<file path="src/rtl/axis_pkt_arbiter.sv">
// Packet-level AXI-Stream arbiter: merges NUM_REQ slave streams onto one master port.
// A grant is held for a whole packet. Fixed-priority or round-robin selection is chosen per packet.
module axis_pkt_arbiter #(
  parameter int NUM_REQ    = 4,
  parameter int DATA_WIDTH = 64,
  parameter int CNT_WIDTH  = 32
) (
  input  logic                          clk,
  input  logic                          rst,
  input  logic                          arb_enable,
  input  logic                          arb_mode,
  input  logic [NUM_REQ-1:0]            s_axis_tvalid,
  output logic [NUM_REQ-1:0]            s_axis_tready,
  input  logic [NUM_REQ*DATA_WIDTH-1:0] s_axis_tdata,
  input  logic [NUM_REQ-1:0]            s_axis_tlast,
  output logic                          m_axis_tvalid,
  input  logic                          m_axis_tready,
  output logic [DATA_WIDTH-1:0]         m_axis_tdata,
  output logic                          m_axis_tlast,
  output logic [NUM_REQ-1:0]            grant,
  output logic                          busy,
  output logic [CNT_WIDTH-1:0]          pkt_cnt
);

  typedef enum logic {IDLE, LOCK} state_t;

  state_t                   state;
  logic [NUM_REQ-1:0]       rr_ptr;
  logic                     lock_mode;
  logic [NUM_REQ-1:0]       req;
  logic [NUM_REQ-1:0]       fixed_win;
  logic [NUM_REQ-1:0]       rr_win;
  logic [NUM_REQ-1:0]       winner;
  logic [2*NUM_REQ-1:0]     req_dbl;
  logic [2*NUM_REQ-1:0]     rr_dbl;
  logic                     pkt_done;

  assign req       = arb_enable ? s_axis_tvalid : {{(NUM_REQ-1){1'b0}}, s_axis_tvalid[0]};
  assign fixed_win = req & (~req + NUM_REQ'(1));

  // Subtracting the pointer from the doubled request vector isolates the first
  // request at or above rr_ptr, with the upper copy covering the wrap-around.
  assign req_dbl = {req, req};
  assign rr_dbl  = req_dbl & ~(req_dbl - {{NUM_REQ{1'b0}}, rr_ptr});
  assign rr_win  = rr_dbl[NUM_REQ-1:0] | rr_dbl[2*NUM_REQ-1:NUM_REQ];
  assign winner  = (arb_enable && arb_mode) ? rr_win : fixed_win;

  assign busy = (state == LOCK);

  always_comb begin
    m_axis_tdata = '0;
    for (int i = 0; i < NUM_REQ; i++) begin
      if (grant[i]) m_axis_tdata = m_axis_tdata | s_axis_tdata[i*DATA_WIDTH +: DATA_WIDTH];
    end
  end

  // Reset gates the handshake so a packet in flight is dropped, not completed.
  assign m_axis_tvalid = busy && !rst && (|(s_axis_tvalid & grant));
  assign m_axis_tlast  = |(s_axis_tlast & grant);
  assign s_axis_tready = (busy && !rst && m_axis_tready) ? grant : '0;
  assign pkt_done      = m_axis_tvalid && m_axis_tready && m_axis_tlast;

  always_ff @(posedge clk) begin
    if (rst) begin
      state     <= IDLE;
      grant     <= '0;
      rr_ptr    <= NUM_REQ'(1);
      pkt_cnt   <= '0;
      lock_mode <= 1'b0;
    end else begin
      case (state)
        IDLE: begin
          if (|winner) begin
            grant     <= winner;
            lock_mode <= arb_mode;
            state     <= LOCK;
          end
        end
        LOCK: begin
          if (pkt_done) begin
            state   <= IDLE;
            grant   <= '0;
            pkt_cnt <= pkt_cnt + CNT_WIDTH'(1);
            if (lock_mode) rr_ptr <= {grant[NUM_REQ-2:0], grant[NUM_REQ-1]};
          end
        end
        default: state <= IDLE;
      endcase
    end
  end

endmodule
</file>
<file path="config.mk">
export PLATFORM = ihp-sg13g2
export DESIGN_NAME = axis_pkt_arbiter
export DESIGN_NICKNAME = d
export VERILOG_FILES = /design/src/rtl/axis_pkt_arbiter.sv
export SDC_FILE = /design/constraint.sdc
export NUM_CORES = 1
export LEC_CHECK = 0
export BUFFER_PORTS_ARGS = -buffer_cell sg13g2_buf_2
export CORE_MARGIN = 22
export CORE_UTILIZATION = 44
export DETAILED_ROUTE_END_ITERATION = 7
export PLACE_DENSITY_LB_ADDON = 0.3
export SYNTH_ARGS = -nofsm -noshare
export SYNTH_HDL_FRONTEND = slang
export SYNTH_SLANG_ARGS = --single-unit
export TNS_END_PERCENT = 100
</file>
<file path="constraint.sdc">
create_clock -name clk -period 3.8 [get_ports clk]
set_input_delay 0.19 -clock clk [delete_from_list [all_inputs] [get_ports clk]]
set_output_delay 0.19 -clock clk [all_outputs]
set_load 0.005 [all_outputs]
</file>
# After elaboration in Yosys (flattened, before gate mapping)

Cells that the tools add are included.

Reduce and logical (&&, ||, !) cells: 14
Bitwise gates (word level): 11
$add $sub $neg: 3
Mux-type cells: 13
Equal/unequal tests: 2

Operator list:

| operator                                                                | count |
|---|---|
| 64-bit 2-to-1 mux                                                       | 4 |
| 64-bit bitwise OR                                                       | 3 |
| 32-bit by 1-bit adder with 32-bit output, second input constant         | 1 |
| 4-bit 2-to-1 mux                                                        | 5 |
| 4-bit bitwise AND                                                       | 3 |
| 4-bit OR reduction                                                      | 3 |
| 8-bit bitwise AND                                                       | 1 |
| 8-bit inverter                                                          | 1 |
| 4-bit case mux with 2 select lines                                      | 1 |
| 8-bit by 4-bit subtractor with 8-bit output                             | 1 |
| 1-bit logical AND                                                       | 6 |
| 2-bit AND reduction                                                     | 3 |
| 4-bit by 1-bit adder with 4-bit output, second input constant           | 1 |
| 4-bit inverter                                                          | 1 |
| 4-bit bitwise OR                                                        | 1 |
| 3-bit AND reduction                                                     | 1 |
| 1-bit 2-to-1 mux                                                        | 2 |
| 2-bit by 1-bit inequality test with 1-bit output, second input constant | 1 |
| 2-bit inequality test, second input constant                            | 1 |
| 1-bit case mux with 2 select lines                                      | 1 |
| 1-bit zero test                                                         | 1 |
| 1-bit inverter                                                          | 1 |

Word-level logic and storage cells: 48
Register bits after elaboration: 42

# Depth between registers and ports, before layout

Gate-level depths: netlist of run 1.

Depth in word-level cells: 9
Gate-level depth with buffers: 11
Mapped depth without buffers: 7

# Worst setup path after synthesis of run 1

No wires, ideal clock.

Path kind: reg2reg
From: register pkt_cnt[6]
To: register pkt_cnt[31]
Stages on the path, launching flop included: 10
Arrival time: 1405 ps
Setup slack: 2269 ps
Period minus slack after synthesis: 1531 ps
Path buffers: 2
Required time: 3674 ps
Path through: dfrbpq_1 > and3_2 > and4_1 > buf_2 > nand4_1 > buf_4 > nor4_2 > nand4_1 > or3_1 > a21oi_1

Word-level cells in the longest chain between the ends: 1

RTL lines:

| what                                     | line | text |
|---|---|---|
| from (decl)                              | 22   | `output logic [CNT_WIDTH-1:0] pkt_cnt` |
| from (signal assigned)                   | 83   | `pkt_cnt <= pkt_cnt + CNT_WIDTH'(1);` |
| 32-bit by 1-bit adder with 32-bit output | 83   |  |

Every way passes these cells.
A chain may end at the register's enable or synchronous reset.

# Worst setup path after layout of run 1

From: register grant[0]
To: register pkt_cnt[31]

Word-level cells in the longest chain between the ends: 6

RTL lines:

| what                                     | line | text |
|---|---|---|
| from (decl)                              | 20   | `output logic [NUM_REQ-1:0] grant,` |
| from (signal assigned)                   | 74   | `grant <= winner;` |
| 4-bit bitwise AND                        | 58   | `assign m_axis_tvalid = busy && !rst && (\|(s_axis_tvalid & grant));` |
| 4-bit OR reduction                       | 58   |  |
| 1-bit logical AND                        | 58   |  |
| 1-bit logical AND                        | 61   | `assign pkt_done = m_axis_tvalid && m_axis_tready && m_axis_tlast;` |
| 1-bit logical AND (*)                    | 61   |  |
| 2-bit AND reduction (no source line) (*) | n/a  |  |

Every way passes the cells marked *; elsewhere a longest branch is shown, timed or not.

==> impl_metrics.json, run 1 <==
{
  "whs_ps": 134.8,
  "worst_setup_path_startpoint": "grant[0]",
  "synth.yosys.seq_area_share": 0.3059,
  "tritoncts_clock_tree": "done",
  "std_cell_rows": 32,
  "timing.critical_path.from_type": "register",
  "synth_area_sq_um": 6731,
  "numPortBuffers": 375,
  "viasPerCell": 6.224,
  "antenna_cells_inserted": 0,
  "clk_latency_ps": 220,
  "path_cells": "buf_1, a22oi_1, a221oi_1, nand4_1, nor4_2, nand4_1, or3_1, a21oi_1",
  "cts.sink_count": 42,
  "finClkSkew_ps": 4.539,
  "syn-mean-instance-area_sq_um": 12.97,
  "least_margin_pin_slew_ps": 385.8,
  "hold_path_startpoint": "rst",
  "reg2reg_depth": 8,
  "r2r_setup_slack_ps": 1560,
  "finalNetCount": 1218,
  "slew-limit-headroom": 0.8461,
  "detail_route.first_pass.iterations": 5,
  "synthDominantAreaCellType": "sg13g2_dfrbpq_1",
  "finalCriticalPeriod_ps": 2244,
  "rsz_0062_raised_after_global_routing": "false",
  "core_sq_um": 14920,
  "timing.final.crit_share": 0.5907,
  "tap_cells": 0,
  "numCtsBuffers": 9,
  "drt_iter0_markers": 443,
  "gp_congestion": 0.8257,
  "initial_utilization": 0.4511,
  "ant_nets": 0,
  "critical_path.n_buffers_inverters": 1,
  "post-dp-hpwl_um": 29970,
  "synthCells": 519,
  "chipWidth_um": 167.7,
  "maximum_level_of_the_cts_h_tree": 3,
  "holdCritPathClass": "in2reg",
  "worst-endpoint-arrival_ps": 2350,
  "max-vdd-ir-drop_mv": 2.197,
  "final_standard_cell_utilization_of_the_core": 0.7021,
  "maxClockFrequency_mhz": 445.5,
  "class_of_the_most_critical_setup_path": "reg2reg",
  "finalWirelength_um": 33210,
  "vias_in_the_first_global_route": 5494,
  "clockBufferDepth": 2,
  "drt_drc_violations_left": 0,
  "worst_case_hold_path_end_point": "busy",
  "p_per_area_nw_per_um2": 102.6,
  "yosysUniqueCellTypes": 37,
  "synth.yosys.warnings": 1,
  "critical_path_required_ps": 3900,
  "root_buffer": "sg13g2_buf_4",
  "hold_viol_final": 0,
  "cp_slowest_stage_delay_ps": 440,
  "num_io_pins": 376,
  "post_drt_wl_per_cell_um": 34.84,
  "synth_seq_cells": 42,
  "synth_top_cells_by_area": "sg13g2_dfrbpq_1 (31%), sg13g2_a22oi_1 (22%), sg13g2_nand2_1 (9.5%), sg13g2_nor2_1 (4.7%), sg13g2_xor2_1 (3.9%)",
  "fanout_violations": 0,
  "track_usage": 0.1524,
  "postSynth.topFlopCell": "sg13g2_dfrbpq_1",
  "cpLargestDelayFamily": "simple AND/OR/NAND/NOR gates",
  "setup-violations-final": 0,
  "max_cap_viol_count": 0,
  "grt_util_metal4": 0.02312,
  "outcome": "finished clean",
  "drv_slew": 0,
  "tns_ps": 0,
  "die_area_sq_um": 28120,
  "cts.repair_timing.setup_buffer_count": 0,
  "groute.layer.metal3.usage": 0.2346,
  "synthMostInstantiatedCell": "sg13g2_a22oi_1",
  "hold_depth": 2,
  "proportion_of_layout_cells_with_a_drive_suffix_above_1": 0.4113,
  "grt_pass1_wl_um": 46570,
  "postCtsResizedCells": 0,
  "fillCellCount": 793,
  "overflow": 0,
  "top_usage_layer": "Metal2",
  "die_h_um": 167.7,
  "cts.reportedPaths.clkPinSlew_ps": 50,
  "timing.critical_path.slowest_stage_cell": "sg13g2_nand4_1",
  "worst_path_most_repeated_cell": "sg13g2_nand4_1",
  "timing.rr.end": "pkt_cnt[31]",
  "critical_path_peak_fanout": 8,
  "dr_total_vias": 5931,
  "grt_max_degree": 9,
  "hold_buffers": 0,
  "origin_of_the_critical_flop_to_flop_path": "grant[0]",
  "yosys.area.top_type_share": 0.3059,
  "area_growth_syn_to_layout_pct": 55.63,
  "gr-usage-metal2": 0.3659,
  "synthTopCellsByCount": "sg13g2_a22oi_1 (134), sg13g2_nand2_1 (88), sg13g2_nor2_1 (44)",
  "antenna_found_initial": 0,
  "total_leakage_power_nw": 340.3,
  "kind_of_capture_point_of_the_worst_setup_path": "register"
}
[final cells by class]
class	count	area [sq um]	share of cell area
multi-input combinational	416	4104	0.3918
tie	42	304.8	0.02910
timing repair buffer	430	3801	0.3628
clock buffer	9	130.6	0.01247
clock inverter	6	32.66	0.003117
inverter	8	45.36	0.004330
sequential	42	2058	0.1964
[layout by cell type (no fill, tap or decap), drive strengths merged, types with 8 or more instances in the layout]
cell type | netlist | routed
xor2 | 18 | 18
nand3 | 17 | 17
nand2b | 8 | 8
nor2 | 44 | 44
a22oi | 134 | 134
xnor2 | 14 | 14
inv | 8 | 14
o21ai | 14 | 14
dfrbpq | 42 | 42
buf | 52 | 439
a21oi | 13 | 13
tiehi | 1 | 42
nand4 | 12 | 12
and2 | 13 | 13
nor2b | 9 | 9
nand2 | 89 | 89
[metal layers]
layer | routed length [um] | part of all wire | up-vias
Metal1 | - | - | 2743
Metal4 | 3221 | 0.097 | 14
Metal2 | 14620 | 0.44 | 2753
Metal3 | 15140 | 0.46 | 421
Metal5 | 224 | 0.0067 | -
[how the worst max path moves through the flow]
stage                     cells after the start     endpoint  slack (ps)
after global routing                          8  pkt_cnt[31]        1360
final                                         8  pkt_cnt[31]        1560
after detailed placement                      8  pkt_cnt[31]        1590
after global placement                        8  pkt_cnt[31]        1660
after CTS                                     8  pkt_cnt[31]        1560
after floorplan                               9  pkt_cnt[31]        2270
[registers in the layout, indices dropped and copies added (netlist names)]
register,cells
pkt_cnt,32
grant,4
busy,1
rr_ptr,4
lock_mode,1
[metrics by stage]
stage | std cells | area, sq um | worst slack (ps) | power [mW]
global route | 953 | 10480 | 1361 | 1.117
CTS | 953 | 10480 | 1559 | 1.075
floorplan | 560 | 7029 | 2269 | 0.7075
detailed placement | 938 | 10310 | 1587 | 0.8838
global placement | 938 | 10310 | 1657 | 0.8762
finish | 953 | 10480 | 1556 | 1.075
[cells by family (layout without fill, tap and decap cells)]
logic type,Yosys count,in the layout,synth area share
and+or+nand+nor,215,215,0.2695
DFF,42,42,0.3059
other,1,42,0.001079
xor gates and xnor gates,32,32,0.06905
buffers and inverters,60,453,0.08362
AOI/OAI and AO/OA,166,166,0.2628
muxes,3,3,0.008092
[where the power goes]
part	switching, mW	internal, mW
registers	0.00317	0.600
clock network	0.100	0.0917
logic	0.138	0.143
No activity file was read; power rests on OpenSTA's default activity.
==> run 2: changes to the inputs <==
--- a/config.mk
+++ b/config.mk
@@ -5,9 +5,10 @@
 export SDC_FILE = /design/constraint.sdc
 export NUM_CORES = 1
 export LEC_CHECK = 0
+export ABC_AREA = 1
 export BUFFER_PORTS_ARGS = -buffer_cell sg13g2_buf_2
 export CORE_MARGIN = 22
-export CORE_UTILIZATION = 44
+export CORE_UTILIZATION = 41
 export DETAILED_ROUTE_END_ITERATION = 7
 export PLACE_DENSITY_LB_ADDON = 0.3
 export SYNTH_ARGS = -nofsm -noshare
==> constraint.sdc (replaced) <==
create_clock -name clk -period 2.1 [get_ports clk]
set_input_delay 0.105 -clock clk [delete_from_list [all_inputs] [get_ports clk]]
set_output_delay 0.105 -clock clk [all_outputs]
set_load 0.005 [all_outputs]
==> impl_metrics.json, run 2 <==
{
  "slew-limit-headroom": 0.8630,
  "cell_internal_pwr_mw": 1.505,
  "worst_path_most_repeated_cell": "sg13g2_buf_1",
  "viasPerCell": 5.389,
  "max-vdd-ir-drop_mv": 6.733,
  "reg2reg_depth": 18,
  "yosysUniqueCellTypes": 26,
  "ant_nets": 0,
  "p_sw_mw": 0.4220,
  "wl_metal2_um": 14280,
  "power.clock.fraction": 0.182,
  "initial_utilization": 0.4245,
  "finalWirelength_um": 31850,
  "timing.final.crit_share": 0.9478,
  "maximum_level_of_the_cts_h_tree": 3,
  "hold_viol_final": 0,
  "postLayoutSetupSlackWorst_ps": 109.6,
  "path_cells": "nand2_1, nand4_1, nand3_1, buf_2, buf_1, buf_1, buf_1, buf_1, buf_1, buf_1, buf_1, buf_1, buf_1, buf_1, buf_1, buf_1, nor2b_1, nor3_1",
  "finalNetCount": 1345,
  "proportion_of_layout_cells_with_a_drive_suffix_above_1": 0.3639,
  "clockBufferDepth": 2,
  "synthCells": 627,
  "std_cell_rows": 33,
  "root_buffer": "sg13g2_buf_4",
  "pwr-share-comb": 0.252,
  "worst-endpoint-arrival_ps": 2090,
  "fanout_violations": 0,
  "cpLargestDelayFamily": "buffers and inverters",
  "synth_seq_cells": 42,
  "dr_total_vias": 5820,
  "placement.setup.worst_slack_ps": 179.8,
  "synthMostInstantiatedCell": "sg13g2_nand2_1",
  "wl_metal3_um": 15380,
  "drt_drc_violations_left": 0,
  "cts.sink_count": 42,
  "seqPwrFrac": 0.566,
  "max_cap_viol_count": 0,
  "synth.yosys.seq_area_share": 0.3021,
  "track_usage": 0.1365,
  "kind_of_capture_point_of_the_worst_setup_path": "register",
  "most_common_cell_after_layout_fill_and_taps_aside": "sg13g2_buf_2",
  "die_h_um": 172.9,
  "hold_buffers": 0,
  "hold_depth": 3,
  "synth_top_cells_by_area": "sg13g2_nand2_1 (32%), sg13g2_dfrbpq_1 (30%), sg13g2_nand4_1 (11%), sg13g2_nor2_1 (4.2%), sg13g2_nor3_1 (3.7%)",
  "clk_latency_ps": 220,
  "grt_pass1_wl_um": 44190,
  "critical_path_required_ps": 2200,
  "timing.critical_path.slowest_stage_cell": "sg13g2_nand4_1",
  "core_sq_um": 16050,
  "syn-mean-instance-area_sq_um": 10.86,
  "largestRegisters": "pkt_cnt (32), grant (4), rr_ptr (4)",
  "area_growth_syn_to_layout_pct": 58.47,
  "final_cell_mix": "sg13g2_buf_2 (376), sg13g2_nand2_1 (300), sg13g2_nand4_1 (69)",
  "drv_slew": 0,
  "finClkSkew_ps": 3.721,
  "chipWidth_um": 172.9,
  "timing.critical_path.from_type": "register",
  "detail_route.first_pass.iterations": 4,
  "final_standard_cell_utilization_of_the_core": 0.6727,
  "fillCellCount": 962,
  "gp_congestion": 0.7750,
  "outcome": "finished clean",
  "synth.yosys.warnings": 1,
  "post-dp-hpwl_um": 28410,
  "detailroute.wirelength.metal4_um": 2092,
  "cts.reportedPaths.clkPinSlew_ps": 50,
  "post_drt_wl_per_cell_um": 29.49,
  "setup-violations-final": 0,
  "antenna_found_initial": 0,
  "grt_max_degree": 9,
  "synth_area_sq_um": 6811,
  "class_of_the_most_critical_setup_path": "reg2reg",
  "holdCritPathClass": "in2reg",
  "drt_iter0_markers": 276,
  "critical_path_peak_fanout": 8,
  "postSynth.topFlopCell": "sg13g2_dfrbpq_1",
  "tns_ps": 0,
  "numPortBuffers": 375,
  "num_io_pins": 376,
  "vias_in_the_first_global_route": 5391,
  "tritoncts_clock_tree": "done",
  "die_area_sq_um": 29890,
  "yosys.area.top_type_share": 0.3197,
  "swShare": 0.2190,
  "largest_reg_flops": 32,
  "total_leakage_power_nw": 372.3,
  "p_per_area_nw_per_um2": 178.5,
  "cp_slowest_stage_delay_ps": 320,
  "finalCriticalPeriod_ps": 1990,
  "least_margin_pin_slew_ps": 343.5,
  "maxClockFrequency_mhz": 502.4,
  "synthTopCellsByCount": "sg13g2_nand2_1 (300), sg13g2_nand4_1 (69), sg13g2_dfrbpq_1 (42)",
  "tap_cells": 0,
  "top_register": "pkt_cnt",
  "antenna_cells_inserted": 0,
  "numCtsBuffers": 9,
  "worstSetupPathDepth": 18,
  "critical_path.n_buffers_inverters": 13,
  "synthDominantAreaCellType": "sg13g2_nand2_1",
  "overflow": 0
}
==> run 2: power groups by stage <==
stage / logic [mW] / clock network, mW / registers [mW]
after global routing: 0.524 / 0.391 / 1.09
after CTS: 0.479 / 0.357 / 1.09
after detailed placement: 0.476 / 0 / 1.11
final: 0.486 / 0.351 / 1.09
after floorplan: 0.166 / 0 / 1.10
after global placement: 0.474 / 0 / 1.10
==> run 2: tightest hold or removal path: stages <==
cell	delay, ps
sg13g2_buf_2	80
sg13g2_nand3_1	60
sg13g2_a21oi_1	60
==> run 2: cell families after synthesis <==
family / after synthesis / share of synthesized area
buf+inv: 70 / 0.07805
other cells: 1 / 0.001066
flops: 42 / 0.3021
simple gates: 489 / 0.5855
compound gates: 25 / 0.03330
==> run 2: final cells by class <==
| type | instances | area [sq um] | share of cell area |
|---|---|---|---|
| sequential | 42 | 2058 | 0.1906 |
| clock inverter | 6 | 32.66 | 0.003026 |
| inverter | 32 | 203.2 | 0.01883 |
| timing repair buffer | 435 | 3839 | 0.3557 |
| tie | 42 | 304.8 | 0.02824 |
| clock buffer | 9 | 130.6 | 0.01210 |
| multi-input combinational | 514 | 4226 | 0.3915 |
==> run 2: worst paths after layout <==
path | endpoint | slack (ps) | from
max | pkt_cnt[15] | 110 | grant[0]
min | grant[0] | 120 | s_axis_tvalid[0]
max reg2reg | pkt_cnt[15] | 110 | grant[0]
min reg2reg | lock_mode | 320 | lock_mode
==> run 2: repair_timing <==
action / in CTS / in global routing
endpoints found under the setup margin: 0 / 4
resized for setup: 0 / 1
setup buffers: 0 / 14
endpoints found under the hold margin: 0 / 0
==> run 2: routing by layer <==
metal,GRT usage,vias to the layer above,share of wire
Metal1,-,2954,-
Metal3,0.2316,214,0.48
Metal5,0.001623,-,0.0033
Metal2,0.3155,2648,0.45
Metal4,0.006899,4,0.066
==> run 2: metrics by stage <==
stage | total power [mW] | area [sq um] | hold WS (ps) | std cells
floorplan | 1.267 | 7109 | 223.4 | 668
global placement | 1.578 | 10520 | 289.6 | 1051
detailed placement | 1.581 | 10520 | 303.4 | 1051
CTS | 1.927 | 10680 | 109.1 | 1066
global route | 2.005 | 10790 | 124.3 | 1080
finish | 1.927 | 10790 | 125.0 | 1080
==> run 3: changes to the inputs <==
--- a/config.mk
+++ b/config.mk
@@ -7,7 +7,7 @@
 export LEC_CHECK = 0
 export ABC_AREA = 1
 export BUFFER_PORTS_ARGS = -buffer_cell sg13g2_buf_2
-export CORE_MARGIN = 22
+export CORE_MARGIN = 17
 export CORE_UTILIZATION = 41
 export DETAILED_ROUTE_END_ITERATION = 7
 export PLACE_DENSITY_LB_ADDON = 0.3
==> impl_metrics.json, run 3 (same netlist as run 2, synthesis figures left out) <==
{
  "outcome": "finished clean",
  "total_leakage_power_nw": 380.3,
  "worst_setup_path_startpoint": "grant[2]",
  "holdCritPathClass": "in2reg",
  "core_sq_um": 15990,
  "kind_of_capture_point_of_the_worst_setup_path": "primary output",
  "timing.final.crit_share": 0.8725,
  "numPortBuffers": 375,
  "detail_route.first_pass.iterations": 5,
  "rsz_0062_raised_after_global_routing": "false",
  "final_cells": 1068,
  "critical_path.n_buffers_inverters": 6,
  "placement.setup.worst_slack_ps": 186.1,
  "critical_path_required_ps": 2000,
  "power.clock.fraction": 0.182,
  "numPlacedInstances": 1052,
  "post-dp-hpwl_um": 26450,
  "overflow": 0,
  "grt_max_degree": 9,
  "final_cell_mix": "sg13g2_buf_2 (375), sg13g2_nand2_1 (300), sg13g2_nand4_1 (69)",
  "drt_iter0_markers": 342,
  "initial_utilization": 0.4261,
  "worst_path_most_repeated_cell": "sg13g2_buf_1",
  "ant_nets": 0,
  "dr_total_vias": 5793,
  "worst-endpoint-arrival_ps": 1730,
  "timing.critical_path.slowest_stage_cell": "sg13g2_dfrbpq_1",
  "total_placed_instance_area_sq_um": 10520,
  "seqPwrFrac": 0.565,
  "cts.reportedPaths.clkPinSlew_ps": 40,
  "finClkSkew_ps": 4.933,
  "top_register": "pkt_cnt",
  "slew-limit-headroom": 0.8652,
  "least_margin_pin_slew_ps": 337.9,
  "num_io_pins": 376,
  "grt_pass1_wl_um": 41280,
  "root_buffer": "sg13g2_buf_4",
  "p_sw_mw": 0.4232,
  "post_drt_wl_per_cell_um": 27.60,
  "finalWirelength_um": 29480,
  "timing.critical_path.from_type": "register",
  "whs_ps": 109.6,
  "vias_in_the_first_global_route": 5401,
  "finalNetCount": 1333,
  "tritoncts_clock_tree": "done",
  "clockBufferDepth": 2,
  "drv_slew": 0,
  "clk_latency_ps": 230,
  "chipWidth_um": 162.9,
  "die_h_um": 162.9,
  "setup-violations-final": 0,
  "fillCellCount": 939,
  "antenna_cells_inserted": 0,
  "std_cell_rows": 33,
  "cell_internal_pwr_mw": 1.505,
  "cts.sink_count": 42,
  "hold_path_startpoint": "s_axis_tvalid[0]",
  "most_common_cell_after_layout_fill_and_taps_aside": "sg13g2_buf_2",
  "largestRegisters": "pkt_cnt (32), grant (4), rr_ptr (4)",
  "area_growth_syn_to_layout_pct": 57.01,
  "pwr-share-comb": 0.253,
  "max_cap_viol_count": 0,
  "die_area_sq_um": 26530,
  "path_cells": "buf_1, buf_1, buf_1, buf_1, buf_1, nand2_1, nand4_1, buf_2",
  "tns_ps": 0,
  "origin_of_the_critical_flop_to_flop_path": "grant[1]",
  "swShare": 0.2194,
  "p_per_area_nw_per_um2": 180.4,
  "viasPerCell": 5.424,
  "finalPower_mw": 1.929,
  "critical_path_peak_fanout": 8,
  "final_standard_cell_utilization_of_the_core": 0.6689,
  "tap_cells": 0,
  "design_area_sq_um": 10690,
  "class_of_the_most_critical_setup_path": "reg2out",
  "proportion_of_layout_cells_with_a_drive_suffix_above_1": 0.3661,
  "cp_slowest_stage_delay_ps": 240,
  "hold_viol_final": 0,
  "track_usage": 0.1419,
  "postLayoutSetupSlackWorst_ps": 267.7,
  "fanout_violations": 0,
  "cpLargestDelayFamily": "buffers and inverters",
  "numCtsBuffers": 9,
  "max-vdd-ir-drop_mv": 4.231,
  "maximum_level_of_the_cts_h_tree": 3,
  "antenna_found_initial": 0,
  "maxClockFrequency_mhz": 545.8,
  "gp_congestion": 0.6174,
  "finalCriticalPeriod_ps": 1832,
  "drt_drc_violations_left": 0,
  "largest_reg_flops": 32
}
run 3: cell types whose count changed in the layout (fill, tap and decap cells not counted):
cell,before,now
sg13g2_buf_1,59,48
sg13g2_buf_2,376,375
sg13g2_nor4_1,2,3
sg13g2_nor4_2,1,0
run 3: final timing paths:
check                endpoint  slack [ps]  cells past startpoint
max reg2reg       pkt_cnt[11]         290                     14
max          m_axis_tdata[32]         270                      8
min reg2reg         lock_mode         310                      2
min                  grant[0]         110                      3
run 3: worst register-to-register path: cells and delay by family (launching register included):
| kind | cells | stage delay [ps] |
|---|---|---|
| flip-flops | 1 | 280 |
| AND/OR/NAND/NOR | 14 | 1410 |
run 3: repair_timing:
| item | CTS | global route |
|---|---|---|
| hold buffers | 0 | 0 |
| endpoints found under the setup margin | 0 | 2 |
| setup buffers | 0 | 1 |
| gates resized for setup | 0 | 0 |
run 3: layout make-up:
class | instances | area (sq um) | share of cell area
Clock buffer | 9 | 130.6 | 0.01222
Sequential cell | 42 | 2058 | 0.1924
Timing Repair Buffer | 423 | 3750 | 0.3507
Clock inverter | 6 | 32.66 | 0.003054
Multi-Input combinational cell | 514 | 4215 | 0.3941
Inverter | 32 | 203.2 | 0.01900
Tie cell | 42 | 304.8 | 0.02850
run 3: per-layer routing:
layer	vias to the layer above	routed length, um	GRT usage
Metal1	2927	-	-
Metal2	2665	13970	0.3370
Metal3	199	14200	0.2383
Metal4	2	1279	0.002758
Metal5	-	32	0
run 3: power groups by stage:
stage | clock network (mW) | logic, mW | registers (mW)
after floorplan | 0 | 0.166 | 1.10
after global placement | 0 | 0.476 | 1.10
after detailed placement | 0 | 0.479 | 1.10
after CTS | 0.361 | 0.482 | 1.09
after global routing | 0.384 | 0.531 | 1.09
final | 0.351 | 0.488 | 1.09
